$ cat src/rtl/u_pc_ctrl.sv
// u_pc_ctrl: fetch-PC sequencer with BRU redirect/flush; PC_CTRL_PERF_EN adds a saturating redirect counter
module u_pc_ctrl #(
  parameter int PC_WIDTH = 32,
  parameter int FLUSH_CYCLES = 2,
  parameter logic [PC_WIDTH-1:0] RESET_PC = '0
) (
  input  logic                clk,
  input  logic                rst,
  input  logic                start_pulse,
  input  logic [PC_WIDTH-1:0] start_pc,
  input  logic                stall,
  input  logic                bru_output_vld,
  input  logic                bru_flush,
  input  logic [PC_WIDTH-1:0] bru_redir_pc,
  output logic [PC_WIDTH-1:0] pc_out,
  output logic                pc_vld,
  output logic                front_flush,
  output logic                misalign_err,
  output logic                core_busy,
  output logic [31:0]         redirect_cnt
);
  typedef enum logic [1:0] {IDLE, RUN, FLUSH, HALT} state_t;
  state_t state, state_n;
  logic [PC_WIDTH-1:0] pc_n;
  logic [2:0] flush_cnt, flush_cnt_n;
  logic err_n, redir_acc, aligned;
  assign redir_acc = bru_output_vld & bru_flush & (state == RUN | state == FLUSH);
  assign aligned = bru_redir_pc[1:0] == 2'b00;
  always_ff @(posedge clk) begin
    if (rst) begin
      state <= IDLE;
      pc_out <= RESET_PC;
      flush_cnt <= '0;
      misalign_err <= 1'b0;
    end else begin
      state <= state_n;
      pc_out <= pc_n;
      flush_cnt <= flush_cnt_n;
      misalign_err <= err_n;
    end
  end
  always_comb begin
    state_n = state;
    pc_n = pc_out;
    flush_cnt_n = flush_cnt;
    err_n = 1'b0;
    if (redir_acc && !aligned) begin
      state_n = HALT;
      err_n = 1'b1;
    end else if (redir_acc) begin
      state_n = FLUSH;
      pc_n = bru_redir_pc;
      flush_cnt_n = 3'(FLUSH_CYCLES);
    end else begin
      case (state)
        IDLE, HALT: if (start_pulse) begin
          state_n = RUN;
          pc_n = start_pc;
        end
        RUN: pc_n = stall ? pc_out : pc_out + PC_WIDTH'(4);
        FLUSH: begin
          flush_cnt_n = flush_cnt - 3'd1;
          state_n = flush_cnt == 3'd1 ? RUN : FLUSH;
        end
        default: state_n = IDLE;
      endcase
    end
  end
  always_comb begin
    pc_vld = state == RUN;
    front_flush = redir_acc | state == FLUSH;
    core_busy = state == RUN | state == FLUSH;
  end
`ifdef PC_CTRL_PERF_EN
  logic [31:0] rcnt;
  always_ff @(posedge clk) begin
    if (rst) rcnt <= '0;
    else if (redir_acc && aligned && rcnt != 32'hFFFF_FFFF) rcnt <= rcnt + 32'd1;
  end
  assign redirect_cnt = rcnt;
`else
  assign redirect_cnt = '0;
`endif
endmodule

$ cat config.mk
export PLATFORM = ihp-sg13g2
export DESIGN_NAME = u_pc_ctrl
export DESIGN_NICKNAME = d
export VERILOG_FILES = /design/src/rtl/u_pc_ctrl.sv
export SDC_FILE = /design/constraint.sdc
export NUM_CORES = 1
export LEC_CHECK = 0
export BUFFER_PORTS_ARGS = -buffer_cell sg13g2_buf_2
export CAP_MARGIN = 20
export CORE_MARGIN = 25
export CORE_UTILIZATION = 56
export CTS_CLUSTER_DIAMETER = 100
export DETAILED_ROUTE_END_ITERATION = 10
export PLACE_DENSITY = 0.95
export SLEW_MARGIN = 10
export SYNTH_ARGS = -nofsm -noshare
export SYNTH_HDL_FRONTEND = slang
export SYNTH_SLANG_ARGS = --single-unit
$ cat constraint.sdc
create_clock -name clk -period 3.3 [get_ports clk]
set_clock_uncertainty 0.1 [all_clocks]
set_input_delay 0.33 -clock clk [delete_from_list [all_inputs] [get_ports clk]]
set_output_delay 0.33 -clock clk [all_outputs]
set_load 0.005 [all_outputs]
$ cat ihp-sg13g2_excerpts/config.mk
# Excerpt of ihp-sg13g2/config.mk
# A value set with ?= is a default, which the design's own settings replace.
export DONT_USE_CELLS += \
sg13g2_lgcp_1 \
sg13g2_sighold \
sg13g2_slgcp_1 \
sg13g2_dfrbp_2
export IO_PLACER_V ?= Metal2
export IO_PLACER_H ?= Metal3
export CORE_MARGIN ?= 17.5
export PLACE_DENSITY ?= 0.65
export MIN_ROUTING_LAYER    ?= Metal2
export MAX_ROUTING_LAYER    ?= Metal5
$ cat ihp-sg13g2_excerpts/tech.lef
# Excerpt of ihp-sg13g2/lef/sg13g2_tech.lef
LAYER Metal1
  TYPE ROUTING ;
  DIRECTION HORIZONTAL ;
  PITCH 0.42 ;
  WIDTH 0.16 ;
END Metal1
LAYER Metal2
  TYPE ROUTING ;
  DIRECTION VERTICAL ;
  PITCH 0.48 ;
  WIDTH 0.20 ;
END Metal2
LAYER Metal3
  TYPE ROUTING ;
  DIRECTION HORIZONTAL ;
  PITCH 0.42 ;
  WIDTH 0.20 ;
END Metal3
LAYER Metal4
  TYPE ROUTING ;
  DIRECTION VERTICAL ;
  PITCH 0.48 ;
  WIDTH 0.20 ;
END Metal4
LAYER Metal5
  TYPE ROUTING ;
  DIRECTION HORIZONTAL ;
  PITCH 0.42 ;
  WIDTH 0.20 ;
END Metal5
# Excerpt of ihp-sg13g2/lef/sg13g2_stdcell.lef
SITE CoreSite
  CLASS CORE ;
  SIZE 0.48 BY 3.78 ;
END CoreSite
$ cat ihp-sg13g2_excerpts/setRC.tcl
# Excerpt of ihp-sg13g2/setRC.tcl
# Resistance in kohm and capacitance in pF, per um of wire. Final timing uses extracted values instead.
set_layer_rc -layer Metal2 -resistance 2.53519E-03 -capacitance 1.69121E-04
set_layer_rc -layer Metal3 -resistance 1.54329E-03 -capacitance 1.82832E-04
set_layer_rc -layer Metal4 -resistance 6.31424E-04 -capacitance 1.66454E-04
set_layer_rc -layer Metal5 -resistance 6.84051E-04 -capacitance 8.57431E-05
set_wire_rc -signal -resistance 2.07259E-03 -capacitance 1.73072E-04
set_wire_rc -clock -resistance 2.48603E-03 -capacitance 1.44812E-04
$ cat ihp-sg13g2_excerpts/cells.lib
/* Excerpt of the cell library that the flow read, with its values unchanged. It holds, for a
   selection of cell families, the type with the most instances after synthesis of run 1. It also
   covers part of the worst setup path after synthesis of run 1. Delay tables are given for some
   arcs of that path. Of an arc's conditions, only those that set its delay on the path are kept.
   Other cells, attributes and tables are omitted. */
/* ihp-sg13g2/lib/sg13g2_stdcell_typ_1p20V_25C.lib */
library (sg13g2_stdcell_typ_1p20V_25C) {
  delay_model : table_lookup;
  capacitive_load_unit (1,pf);
  leakage_power_unit : "1pW";
  time_unit : "1ns";
  voltage_unit : "1V";
  nom_temperature : 25;
  nom_voltage : 1.2;
  operating_conditions (sg13g2_stdcell_typ_1p20V_25C) {
    process : 1;
    temperature : 25;
    voltage : 1.2;
  }
  lu_table_template (TIMING_DELAY_7x7ds1) {
    variable_1 : input_net_transition;
    variable_2 : total_output_net_capacitance;
  }
  cell (sg13g2_and3_2) {
    area : 12.7008;
    pin (X) {
      direction : "output";
      function : "(A*B*C)";
      max_capacitance : 0.6;
      timing () {
        related_pin : "A";
        timing_sense : positive_unate;
        timing_type : combinational;
        cell_rise (TIMING_DELAY_7x7ds1) {
          index_1 ("0.0186, 0.0966, 0.174, 0.3294, 0.6408, 1.263, 2.5074");
          index_2 ("0.001, 0.0468, 0.078, 0.1296, 0.216, 0.36, 0.6");
          values ( \
            "0.112059, 0.200639, 0.246412, 0.319318, 0.439846, 0.640213, 0.973337", \
            "0.146686, 0.235933, 0.281374, 0.354278, 0.474819, 0.675016, 1.0095", \
            "0.174149, 0.264959, 0.310535, 0.383487, 0.504246, 0.704452, 1.03868", \
            "0.216116, 0.310675, 0.356598, 0.429136, 0.549971, 0.750196, 1.08408", \
            "0.27672, 0.378962, 0.424422, 0.496783, 0.616523, 0.815565, 1.14877", \
            "0.358512, 0.476624, 0.524906, 0.5966, 0.716729, 0.914804, 1.24701", \
            "0.473982, 0.614811, 0.668613, 0.74054, 0.859876, 1.05875, 1.39216" \
          );
        }
      }
    }
    pin (A) {
      direction : "input";
      capacitance : 0.00255446;
      rise_capacitance : 0.00255073;
      fall_capacitance : 0.00255819;
    }
    pin (B) {
      direction : "input";
      capacitance : 0.00252396;
      rise_capacitance : 0.00257083;
      fall_capacitance : 0.00247709;
    }
    pin (C) {
      direction : "input";
      capacitance : 0.00252784;
      rise_capacitance : 0.00258596;
      fall_capacitance : 0.00246972;
    }
  }
  cell (sg13g2_buf_1) {
    area : 7.2576;
    cell_leakage_power : 110.317;
    pin (X) {
      direction : "output";
      function : "A";
      max_capacitance : 0.3;
    }
    pin (A) {
      direction : "input";
      capacitance : 0.00226339;
      rise_capacitance : 0.00229273;
      fall_capacitance : 0.00223405;
    }
  }
  cell (sg13g2_nand3_1) {
    area : 9.072;
    cell_leakage_power : 87.1848;
    pin (Y) {
      direction : "output";
      function : "!(A*B*C)";
      max_capacitance : 0.3;
    }
    pin (A) {
      direction : "input";
      capacitance : 0.00287977;
      rise_capacitance : 0.00291574;
      fall_capacitance : 0.0028438;
    }
    pin (B) {
      direction : "input";
      capacitance : 0.00300949;
      rise_capacitance : 0.00311491;
      fall_capacitance : 0.00290407;
    }
    pin (C) {
      direction : "input";
      capacitance : 0.00297917;
      rise_capacitance : 0.00310025;
      fall_capacitance : 0.00285809;
    }
  }
  cell (sg13g2_nand4_1) {
    area : 10.8864;
    pin (Y) {
      direction : "output";
      function : "!(A*B*C*D)";
      max_capacitance : 0.3;
      timing () {
        related_pin : "D";
        timing_sense : negative_unate;
        timing_type : combinational;
        cell_fall (TIMING_DELAY_7x7ds1) {
          index_1 ("0.0186, 0.0966, 0.174, 0.3294, 0.6408, 1.263, 2.5074");
          index_2 ("0.001, 0.0234, 0.039, 0.0648, 0.108, 0.18, 0.3");
          values ( \
            "0.0829563, 0.26089, 0.383439, 0.585524, 0.924268, 1.4886, 2.429", \
            "0.108794, 0.289985, 0.412895, 0.615797, 0.954387, 1.51909, 2.45905", \
            "0.1265, 0.313436, 0.436884, 0.639755, 0.978807, 1.54337, 2.48389", \
            "0.15249, 0.354015, 0.480567, 0.684932, 1.02435, 1.58912, 2.53059", \
            "0.187634, 0.422377, 0.557601, 0.77073, 1.11463, 1.68012, 2.62139", \
            "0.228723, 0.531543, 0.685669, 0.918641, 1.28188, 1.86062, 2.80524", \
            "0.284925, 0.693449, 0.885356, 1.15815, 1.56272, 2.18255, 3.1595" \
          );
        }
      }
    }
    pin (A) {
      direction : "input";
      capacitance : 0.00287103;
      rise_capacitance : 0.00290247;
      fall_capacitance : 0.00283958;
    }
    pin (B) {
      direction : "input";
      capacitance : 0.00301034;
      rise_capacitance : 0.00310698;
      fall_capacitance : 0.00291369;
    }
    pin (C) {
      direction : "input";
      capacitance : 0.00302907;
      rise_capacitance : 0.00313842;
      fall_capacitance : 0.00291972;
    }
    pin (D) {
      direction : "input";
      capacitance : 0.00299934;
      rise_capacitance : 0.00312127;
      fall_capacitance : 0.00287742;
    }
  }
  cell (sg13g2_o21ai_1) {
    area : 9.072;
    cell_leakage_power : 126.64;
    pin (Y) {
      direction : "output";
      function : "!((A1+A2)*B1)";
      max_capacitance : 0.3;
      timing () {
        related_pin : "B1";
        timing_sense : negative_unate;
        timing_type : combinational;
        when : "(!A1 * A2)";
        cell_fall (TIMING_DELAY_7x7ds1) {
          index_1 ("0.0186, 0.0966, 0.174, 0.3294, 0.6408, 1.263, 2.5074");
          index_2 ("0.001, 0.0234, 0.039, 0.0648, 0.108, 0.18, 0.3");
          values ( \
            "0.0305325, 0.125421, 0.189685, 0.295857, 0.473533, 0.769475, 1.2627", \
            "0.0513187, 0.164905, 0.230136, 0.336448, 0.514298, 0.81075, 1.30396", \
            "0.0623565, 0.198658, 0.268314, 0.376429, 0.554242, 0.850408, 1.34397", \
            "0.0764785, 0.250706, 0.332275, 0.450627, 0.633447, 0.929889, 1.42266", \
            "0.0946925, 0.325776, 0.429484, 0.57201, 0.778373, 1.08925, 1.58432", \
            "0.116567, 0.429012, 0.565673, 0.750947, 1.00547, 1.36629, 1.89842", \
            "0.139551, 0.558188, 0.747135, 0.995308, 1.33004, 1.78661, 2.42144" \
          );
        }
      }
    }
    pin (A1) {
      direction : "input";
      capacitance : 0.00337155;
      rise_capacitance : 0.00346418;
      fall_capacitance : 0.00327892;
    }
    pin (A2) {
      direction : "input";
      capacitance : 0.0033406;
      rise_capacitance : 0.00352754;
      fall_capacitance : 0.00315366;
    }
    pin (B1) {
      direction : "input";
      capacitance : 0.00320963;
      rise_capacitance : 0.00329962;
      fall_capacitance : 0.00311964;
    }
  }
}
# Cells and area after synthesis of run 1, for the excerpt's cell types
[synth_cell_usage]
columns = ["cell_type", "count", "area_um2"]
rows = [
  ["buf_1", 48, 348.4],
  ["nand3_1", 41, 372.0],
  ["o21ai_1", 41, 372.0],
  ["nand4_1", 10, 108.9],
  ["and3_2", 1, 12.7],
  ["types not in the excerpt (29)", 316, 4613.4],
  ["all cells", 457, 5827.2],
]

# Worst setup path after synthesis of run 1, arc by arc
# No wires, ideal clock.
[synth_path_start]
kind = "register to register"
launch_clk_at_ns = 0.0000
[synth_path_arcs]
columns = ["cell_type", "pins", "edges", "input_transition_ns", "fanout", "load_cap_pF", "cell_delay_ns", "t_out_ns"]
rows = [
  ["dfrbpq_1", "CLK to Q", "rise to rise", 0.0000, 2, 0.0137, 0.1843, 0.1843],
  ["buf_8", "A to X", "rise to rise", 0.0659, 7, 0.0202, 0.0864, 0.2707],
  ["and3_2", "A to X", "rise to rise", 0.0258, 1, 0.0027, 0.1185, 0.3892],
  ["buf_2", "A to X", "rise to rise", 0.0340, 5, 0.0148, 0.0848, 0.4739],
  ["and4_1", "C to X", "rise to rise", 0.0424, 1, 0.0027, 0.1505, 0.6244],
  ["buf_2", "A to X", "rise to rise", 0.0382, 5, 0.0154, 0.0876, 0.7121],
  ["and3_1", "B to X", "rise to rise", 0.0436, 1, 0.0087, 0.1350, 0.8470],
  ["buf_8", "A to X", "rise to rise", 0.0544, 10, 0.0306, 0.0849, 0.9320],
  ["nand4_1", "D to Y", "rise to fall", 0.0302, 1, 0.0030, 0.1024, 1.0343],
  ["a22oi_1", "B2 to Y", "fall to rise", 0.0808, 1, 0.0033, 0.0853, 1.1196],
  ["o21ai_1", "B1 to Y", "rise to fall", 0.0695, 1, 0.0014, 0.0462, 1.1658],
]
[synth_path_end]
t_arrival_ns = 1.1658
required_time_ns = 3.0778
setup_slack_ns = 1.9121

==> results of run 1 <==
-- final timing paths --
path	startpoint	endpoint	slack, ns	cells after the start
setup / recovery	state[0]$_SDFFE_PP0P_	pc_out[7]$_SDFFE_PP0P_	1.09	9
hold / removal	rst	pc_out[19]$_SDFFE_PP0P_	0.15	2
setup reg to reg	state[0]$_SDFFE_PP0P_	pc_out[7]$_SDFFE_PP0P_	1.09	9
hold reg to reg	pc_out[1]$_SDFFE_PP0P_	pc_out[1]$_SDFFE_PP0P_	0.21	2
-- sequential cells by signal, summed over array words and instances, names as in the netlist --
name and cells:
flush_cnt 3, misalign_err 1, pc_out 32, state 2
-- area by class of cell --
cell class	count	area share (%)
clock inverter	2	0.156
timing repair buffer	142	17.5
tie	70	7.26
multi-input combinational	321	44.7
clock buffer	9	1.87
inverter	24	1.87
sequential	38	26.6
-- where the power goes --
group	switching (mW)	internal (mW)
Sequential	0.0383	0.680
Clock	0.113	0.102
Combinational	0.153	0.114
-- worst reg2reg max path, delay by kind of cell, from the launching register on --
kind                   cells  stage delay (ns)
AO/OA/AOI/OAI              3             0.66
buffers and inverters      4             0.71
flip-flops                 1             0.24
AND/OR/NAND/NOR            2             0.38
-- per-stage QoR --
step	instance area [um^2]	utilization, %
3_5_place_dp	6850	68.8
3_3_place_gp	6850	68.8
5_1_grt	6990	70.3
6_report	6990	70.3
2_1_floorplan	6320	-
4_1_cts	6990	70.3
-- cells in the final DEF, fill, tap and decap left out, types with 2 or more instances in the layout --
cell type,instances
tielo,32
dfrbpq_1,38
nor2b_1,6
nor4_1,5
buf_1,36
a22oi_1,17
or2_1,3
nand2b_1,10
a221oi_1,16
and3_1,9
o21ai_1,41
buf_4,9
nand3b_1,7
nand2_1,36
nor3_2,2
nand4_1,10
and2_1,16
nor3_1,19
a21o_1,9
nor2_1,25
nor2_2,2
tiehi,38
nand3_1,41
buf_2,106
and4_1,6
a21oi_2,2
inv_1,26
a21oi_1,34
-- layer usage --
metal | track usage (%) | wire length [um] | vias up
Metal1 | - | - | 1840
Metal3 | 12.5 | 6360 | 207
Metal4 | 1.04 | 1220 | 2
Metal2 | 24.4 | 8480 | 1663
Metal5 | 0 | 6 | -
-- cells by family (layout without fill, tap and decap cells) --
kind of cell    Yosys count  in the layout
compound gates          120            120
buf+inv                  96            177
flops                    38             38
other cells               2             70
simple gates            201            201
==> out/qor.csv, run 1 <==
metric,value,unit
path_cells,buf_1 -> nand3b_1 -> a221oi_1 -> buf_2 -> buf_1 -> buf_1 -> o21ai_1 -> a22oi_1 -> nor2_1,
muxShareOfSynthArea,0,%
fin_nets,676,
hpwlAfterDp,13300,um
viasPerCell,6.13,
yosys-top-cells-count,"buf_1 (48), nand3_1 (41), o21ai_1 (41)",
port_buffers,105,
via_count,3712,
wire_per_inst,26.5,um
wl,16100,um
fp.dieW,152,um
netlist_top_cells_area,"dfrbpq_1 (32%), nand3_1 (6.4%), o21ai_1 (6.4%)",
synth_cell_types,34,
setup_ws,1.09,ns
die_h,152,um
max_slew_margin,81.2,%
root_buffer,buf_4,
synthCells,457,
syn_avg_cell_area,12.8,um^2
max-cap-violations,0,
min_period,2.21,ns
cp_max_fo,8,
peakVddDrop,1.71,mV
n_tap_cell,0,
hold-worst-slack,0.152,ns
synthesis.area,5830,um^2
place_ws,1.14,ns
grt_pass1_wl,24300,um
die-area,23100,um^2
cts_setup_buffers,0,
netlist.top_cell.by_area,dfrbpq_1,
finalHoldViolCount,0,
ys.flop_type,dfrbpq_1,
clock-sinks,38,
antenna_found_initial,0,
rows,26,
setup_tns,0,ns
hold_buffers,0,
rsz0062_at_grt,false,
cts-buffers-inserted,9,
drive_gt1_share,20.6,%
arrival,2.22,ns
start_kind,register,
post-route-period-util,67.0,%
dp.cells,595,
setup_viol,0,
worstPathRequired,3.31,ns
htree_levels,3,
core_area,9950,um^2
hp-class,in2reg,
fanout_violations,0,
drc,0,
clkTransAtPathRegs,0.04,ns
stdcell_count,606,
yosysSeqAreaShare,31.9,%
firstDrtPassIters,5,
netlist.area_leader.share,31.9,%
worst_slew_pin_slew,0.472,ns
cts_buffer_depth,2,
cts_tree,built,
place_congestion,0.552,
max_stage_delay,0.49,ns
multi_input_comb_area,3130,um^2
crit_slowest_cell,a221oi_1,
total_power,1.20,mW
leakage,215,nW
first_iter_violations,373,
grt_pass1_vias,3522,
p_per_area,171,nW/um^2
seq_area,1860,um^2
yosys.area_share.simple,32.2,%
synth_xor_area_share,0,%
maxSlewViolCount,0,
initial_core_util,58.5,%
fill_cells,530,
synth_compound_area_share,21.5,%
grt.overflow.total,0,
synthMostInstantiatedCell,buf_1,
synth_seq_cells,38,
path_buf_inv,4,
ys_warn_count,1,
post_cts_resized,0,
status,"finished, final reports clean",
drtAntennaViolNets,0,
cp_top_family,buffers and inverters,
grt_max_degree,9,
synth_comb_area_leader,simple AND/OR/NAND/NOR gates,
io_pins,138,
antenna_cells,0,
timing.fmax,452,MHz
clock_latency,0.23,ns
syn_to_final_growth,20.0,%
cp-end-kind,register,
crit_type,reg2reg,
grt.total_usage,9.11,%
cp_common_cell,buf_1,
Power figures use the tool's default switching activity.
==> run 2: changes to the inputs <==
--- a/config.mk
+++ b/config.mk
@@ -8,10 +8,10 @@
 export BUFFER_PORTS_ARGS = -buffer_cell sg13g2_buf_2
 export CAP_MARGIN = 20
 export CORE_MARGIN = 25
-export CORE_UTILIZATION = 56
+export CORE_UTILIZATION = 47
 export CTS_CLUSTER_DIAMETER = 100
 export DETAILED_ROUTE_END_ITERATION = 10
-export PLACE_DENSITY = 0.95
+export PLACE_DENSITY = 0.86
 export SLEW_MARGIN = 10
 export SYNTH_ARGS = -nofsm -noshare
 export SYNTH_HDL_FRONTEND = slang
==> constraint.sdc (replaced) <==
create_clock -name clk -period 2 [get_ports clk]
set_clock_uncertainty 0.1 [all_clocks]
set_input_delay 0.2 -clock clk [delete_from_list [all_inputs] [get_ports clk]]
set_output_delay 0.2 -clock clk [all_outputs]
set_load 0.005 [all_outputs]
==> out/qor.csv, run 2 (synthesis results as in run 1) <==
metric,value,unit
clkTransAtPathRegs,0.05,ns
cp-startpoint,state[1]$_SDFFE_PP0P_,
viasPerCell,6.07,
p_per_area,280,nW/um^2
post-route-period-util,88.6,%
clock-sinks,38,
rows,29,
largest_reg_flops,32,
pwr-share-seq,59.4,%
worst_slew_pin_slew,0.395,ns
clock_latency,0.23,ns
post_cts_resized,0,
start_kind,register,
drive_gt1_share,21.4,%
grt.total_usage,8.22,%
wire_per_inst,26.5,um
total_power,1.99,mW
fin_nets,683,
design_area,7110,um^2
io_pins,138,
place_ws,0.305,ns
htree_levels,3,
setup_viol,0,
hpwlAfterDp,13600,um
grt.overflow.total,0,
crit_type,reg2reg,
die-area,26000,um^2
p_clk_share,17.5,%
regMostFlops,pc_out,
root_buffer,buf_4,
firstDrtPassIters,5,
cp-end-kind,register,
hold-worst-slack,0.120,ns
maxSlewViolCount,0,
wl,16300,um
status,"finished, final reports clean",
crit_slowest_cell,nand2b_1,
die_h,161,um
cts-buffers-inserted,9,
via_count,3723,
cp_top_family,simple AND/OR/NAND/NOR gates,
first_iter_violations,353,
comb_power_share,23.1,%
core_area,12200,um^2
n_tap_cell,0,
path_buf_inv,4,
min_from,rst,
peakVddDrop,4.35,mV
fp.dieW,161,um
place_congestion,0.545,
timing.fmax,564,MHz
finalHoldViolCount,0,
final_core_util,58.5,%
cts_tree,built,
reg2reg_from,state[1]$_SDFFE_PP0P_,
reg_top3,"pc_out: 32 flops, flush_cnt: 3 flops, state: 2 flops",
p_int,1.49,mW
dp.cells,602,
path_cells,nand2b_1 -> buf_1 -> inv_1 -> nand2_1 -> buf_4 -> buf_1 -> a21oi_1 -> nor3_1 -> nor3_1,
place_area,6960,um^2
syn_to_final_growth,21.9,%
rsz0062_at_grt,false,
most-common-layout-cells,"buf_2 (108), nand3_1 (41), o21ai_1 (41), dfrbpq_1 (38), tiehi (38)",
drc,0,
hp-class,in2reg,
grt_max_degree,9,
drtAntennaViolNets,0,
grt_pass1_wl,24400,um
min_period,1.77,ns
arrival,1.76,ns
cp_max_fo,8,
switching_share,25.1,%
switchingPower,0.500,mW
final_common_cell,buf_2,
cts_buffer_depth,2,
leakage,343,nW
port_buffers,105,
cts_setup_buffers,0,
setup_tns,0,ns
antenna_cells,0,
hold_buffers,0,
initial_core_util,47.9,%
setup_ws,0.227,ns
max-cap-violations,0,
antenna_found_initial,0,
grt_pass1_vias,3550,
max_stage_delay,0.23,ns
worstPathRequired,1.98,ns
max_slew_margin,84.3,%
fanout_violations,0,
stdcell_count,613,
run 2: tightest hold or removal path, delay by kind of cell:
kind,cells,cell delay (ns)
compound gates,1,0.04
buf+inv,1,0.09
simple gates,1,0.08
run 2: path summary, 6_finish.rpt:
path / cells after the start / end / slack (ns)
setup / recovery: 9 / pc_out[21]$_SDFFE_PP0P_ / 0.23
setup reg to reg: 9 / pc_out[21]$_SDFFE_PP0P_ / 0.23
hold / removal: 3 / pc_out[25]$_SDFFE_PP0P_ / 0.12
hold reg to reg: 2 / pc_out[1]$_SDFFE_PP0P_ / 0.21
run 2: layout make-up:
type	instances	area [um^2]
clock inverters	2	10.9
clock buffers	9	131
tie cells	70	508
multi-input cells	321	3130
inverters	24	131
fillers	717	5050
flip-flops and latches	38	1860
repair buffers	149	1330
run 2: power by group through the flow:
stage | Combinational, mW | Clock (mW) | Sequential [mW]
2_1_floorplan | 0.304 | 0 | 1.18
3_3_place_gp | 0.434 | 0 | 1.19
3_5_place_dp | 0.450 | 0 | 1.19
4_1_cts | 0.453 | 0.359 | 1.18
5_1_grt | 0.509 | 0.392 | 1.19
6_report | 0.459 | 0.349 | 1.18
run 2: metal layers:
metal	up-vias	routed length [um]	share of wire [%]	global-route usage, %
Metal3	183	6650	41	11.8
Metal1	1855	-	-	-
Metal4	2	888	5.5	0.104
Metal5	-	7	0.043	0
Metal2	1683	8710	54	22.3
==> run 3: changes to the inputs <==
--- a/config.mk
+++ b/config.mk
@@ -8,10 +8,10 @@
 export BUFFER_PORTS_ARGS = -buffer_cell sg13g2_buf_2
 export CAP_MARGIN = 20
 export CORE_MARGIN = 25
-export CORE_UTILIZATION = 47
+export CORE_UTILIZATION = 45
 export CTS_CLUSTER_DIAMETER = 100
 export DETAILED_ROUTE_END_ITERATION = 10
-export PLACE_DENSITY = 0.86
+export PLACE_DENSITY = 0.83
 export SLEW_MARGIN = 10
 export SYNTH_ARGS = -nofsm -noshare
 export SYNTH_HDL_FRONTEND = slang
==> out/qor.csv, run 3 (synthesis results as in run 1) <==
metric,value,unit
firstDrtPassIters,5,
fp.dieW,164,um
timing.fmax,567,MHz
worstPathRequired,2.00,ns
initial_core_util,46.9,%
status,"finished, final reports clean",
grt.total_usage,8.25,%
rows,29,
post-route-period-util,88.2,%
root_buffer,buf_4,
final_common_cell,buf_2,
rsz0062_at_grt,false,
drt-metal2-wl,8410,um
hpwlAfterDp,13700,um
io_pins,138,
peakVddDrop,4.62,mV
dr_wl_metal3,7110,um
stdcell_count,611,
worst_slew_pin_slew,0.279,ns
cp_max_fo,8,
dp.cells,600,
core_area,12400,um^2
wire_per_inst,26.9,um
post_cts_resized,0,
metal4_length,929,um
max_stage_delay,0.30,ns
clock_latency,0.23,ns
crit_slowest_cell,a221oi_1,
drtAntennaViolNets,0,
clock-sinks,38,
maxSlewViolCount,0,
fin_nets,681,
cts-buffers-inserted,9,
grt.overflow.total,0,
antenna_found_initial,0,
start_kind,register,
grt_max_degree,9,
crit_type,reg2reg,
finalHoldViolCount,0,
largest_reg_flops,32,
die_h,164,um
grt_pass1_vias,3605,
n_tap_cell,0,
viasPerCell,5.95,
syn_to_final_growth,20.8,%
hp-class,in2reg,
drc,0,
first_iter_violations,279,
place_congestion,0.573,
drive_gt1_share,21.1,%
regMostFlops,pc_out,
cp-end-kind,register,
via_count,3638,
max-cap-violations,0,
antenna_cells,0,
setup_tns,0,ns
leakage,366,nW
die-area,26800,um^2
min_period,1.76,ns
max_slew_margin,88.9,%
port_buffers,105,
reg_top3,"pc_out: 32 flops, flush_cnt: 3 flops, state: 2 flops",
most-common-layout-cells,"buf_2 (110), nand3_1 (41), o21ai_1 (41), dfrbpq_1 (38), tiehi (38)",
path_cells,buf_1 -> nand2b_1 -> a221oi_1 -> a221oi_1 -> buf_2 -> buf_2 -> o21ai_1 -> a21oi_1 -> nor3_2,
cts_tree,built,
cts_buffer_depth,2,
arrival,1.76,ns
grt_pass1_wl,24600,um
p_per_area,282,nW/um^2
clkTransAtPathRegs,0.04,ns
setup_viol,0,
htree_levels,3,
fanout_violations,0,
wl,16400,um
hold_buffers,0,
cts_setup_buffers,0,
-- run 3: changes by cell type in the layout (fill, tap and decap cells not counted) --
cell   delta
buf_2     +2
buf_4     -1
buf_8     -3
-- run 3: layout make-up --
| cell class | count | area [um^2] |
|---|---|---|
| Timing Repair Buffer | 147 | 1270 |
| Multi-Input combinational cell | 321 | 3130 |
| Fill cell | 728 | 5380 |
| Clock inverter | 2 | 10.9 |
| Tie cell | 70 | 508 |
| Inverter | 24 | 131 |
| Clock buffer | 9 | 131 |
| Sequential cell | 38 | 1860 |
-- run 3: critical path, delay by kind of cell (launching register included) --
kind,cells,cell delay [ns]
simple gates,2,0.27
flops,1,0.21
buf+inv,3,0.43
compound gates,4,0.64
-- run 3: layer usage --
| metal | global-route usage [%] | share of wire [%] | vias to the layer above |
|---|---|---|---|
| Metal1 | - | - | 1852 |
| Metal2 | 21.1 | 51 | 1620 |
| Metal3 | 12.5 | 43 | 166 |
| Metal4 | 0.324 | 5.6 | 0 |
| Metal5 | 0 | 0 | - |
-- run 3: stage by stage --
stage | setup WS, ns | instance area, um^2 | utilization (%) | total power, mW | hold WS (ns)
floorplan | 0.612 | 6320 | - | 1.48 | 0.181
global route | 0.0552 | 7040 | 56.7 | 2.09 | 0.0932
CTS | 0.287 | 7040 | 56.7 | 1.99 | 0.110
detailed placement | 0.314 | 6900 | 55.5 | 1.63 | 0.192
global placement | 0.373 | 6900 | 55.5 | 1.62 | 0.191
finish | 0.236 | 7040 | 56.7 | 1.98 | 0.125
-- run 3: worst paths after layout --
kind	to	slack (ns)	depth (start not counted)	startpoint
setup / recovery	pc_out[26]$_SDFFE_PP0P_	0.24	9	state[1]$_SDFFE_PP0P_
setup reg to reg	pc_out[26]$_SDFFE_PP0P_	0.24	9	state[1]$_SDFFE_PP0P_
hold / removal	pc_out[25]$_SDFFE_PP0P_	0.12	3	bru_redir_pc[25]
hold reg to reg	pc_out[0]$_SDFFE_PP0P_	0.20	2	pc_out[0]$_SDFFE_PP0P_
-- run 3: power breakdown --
group | switching [mW] | internal, mW
combinational | 0.258 | 0.191
sequential | 0.0612 | 1.12
clock | 0.182 | 0.168
total | 0.500 | 1.48
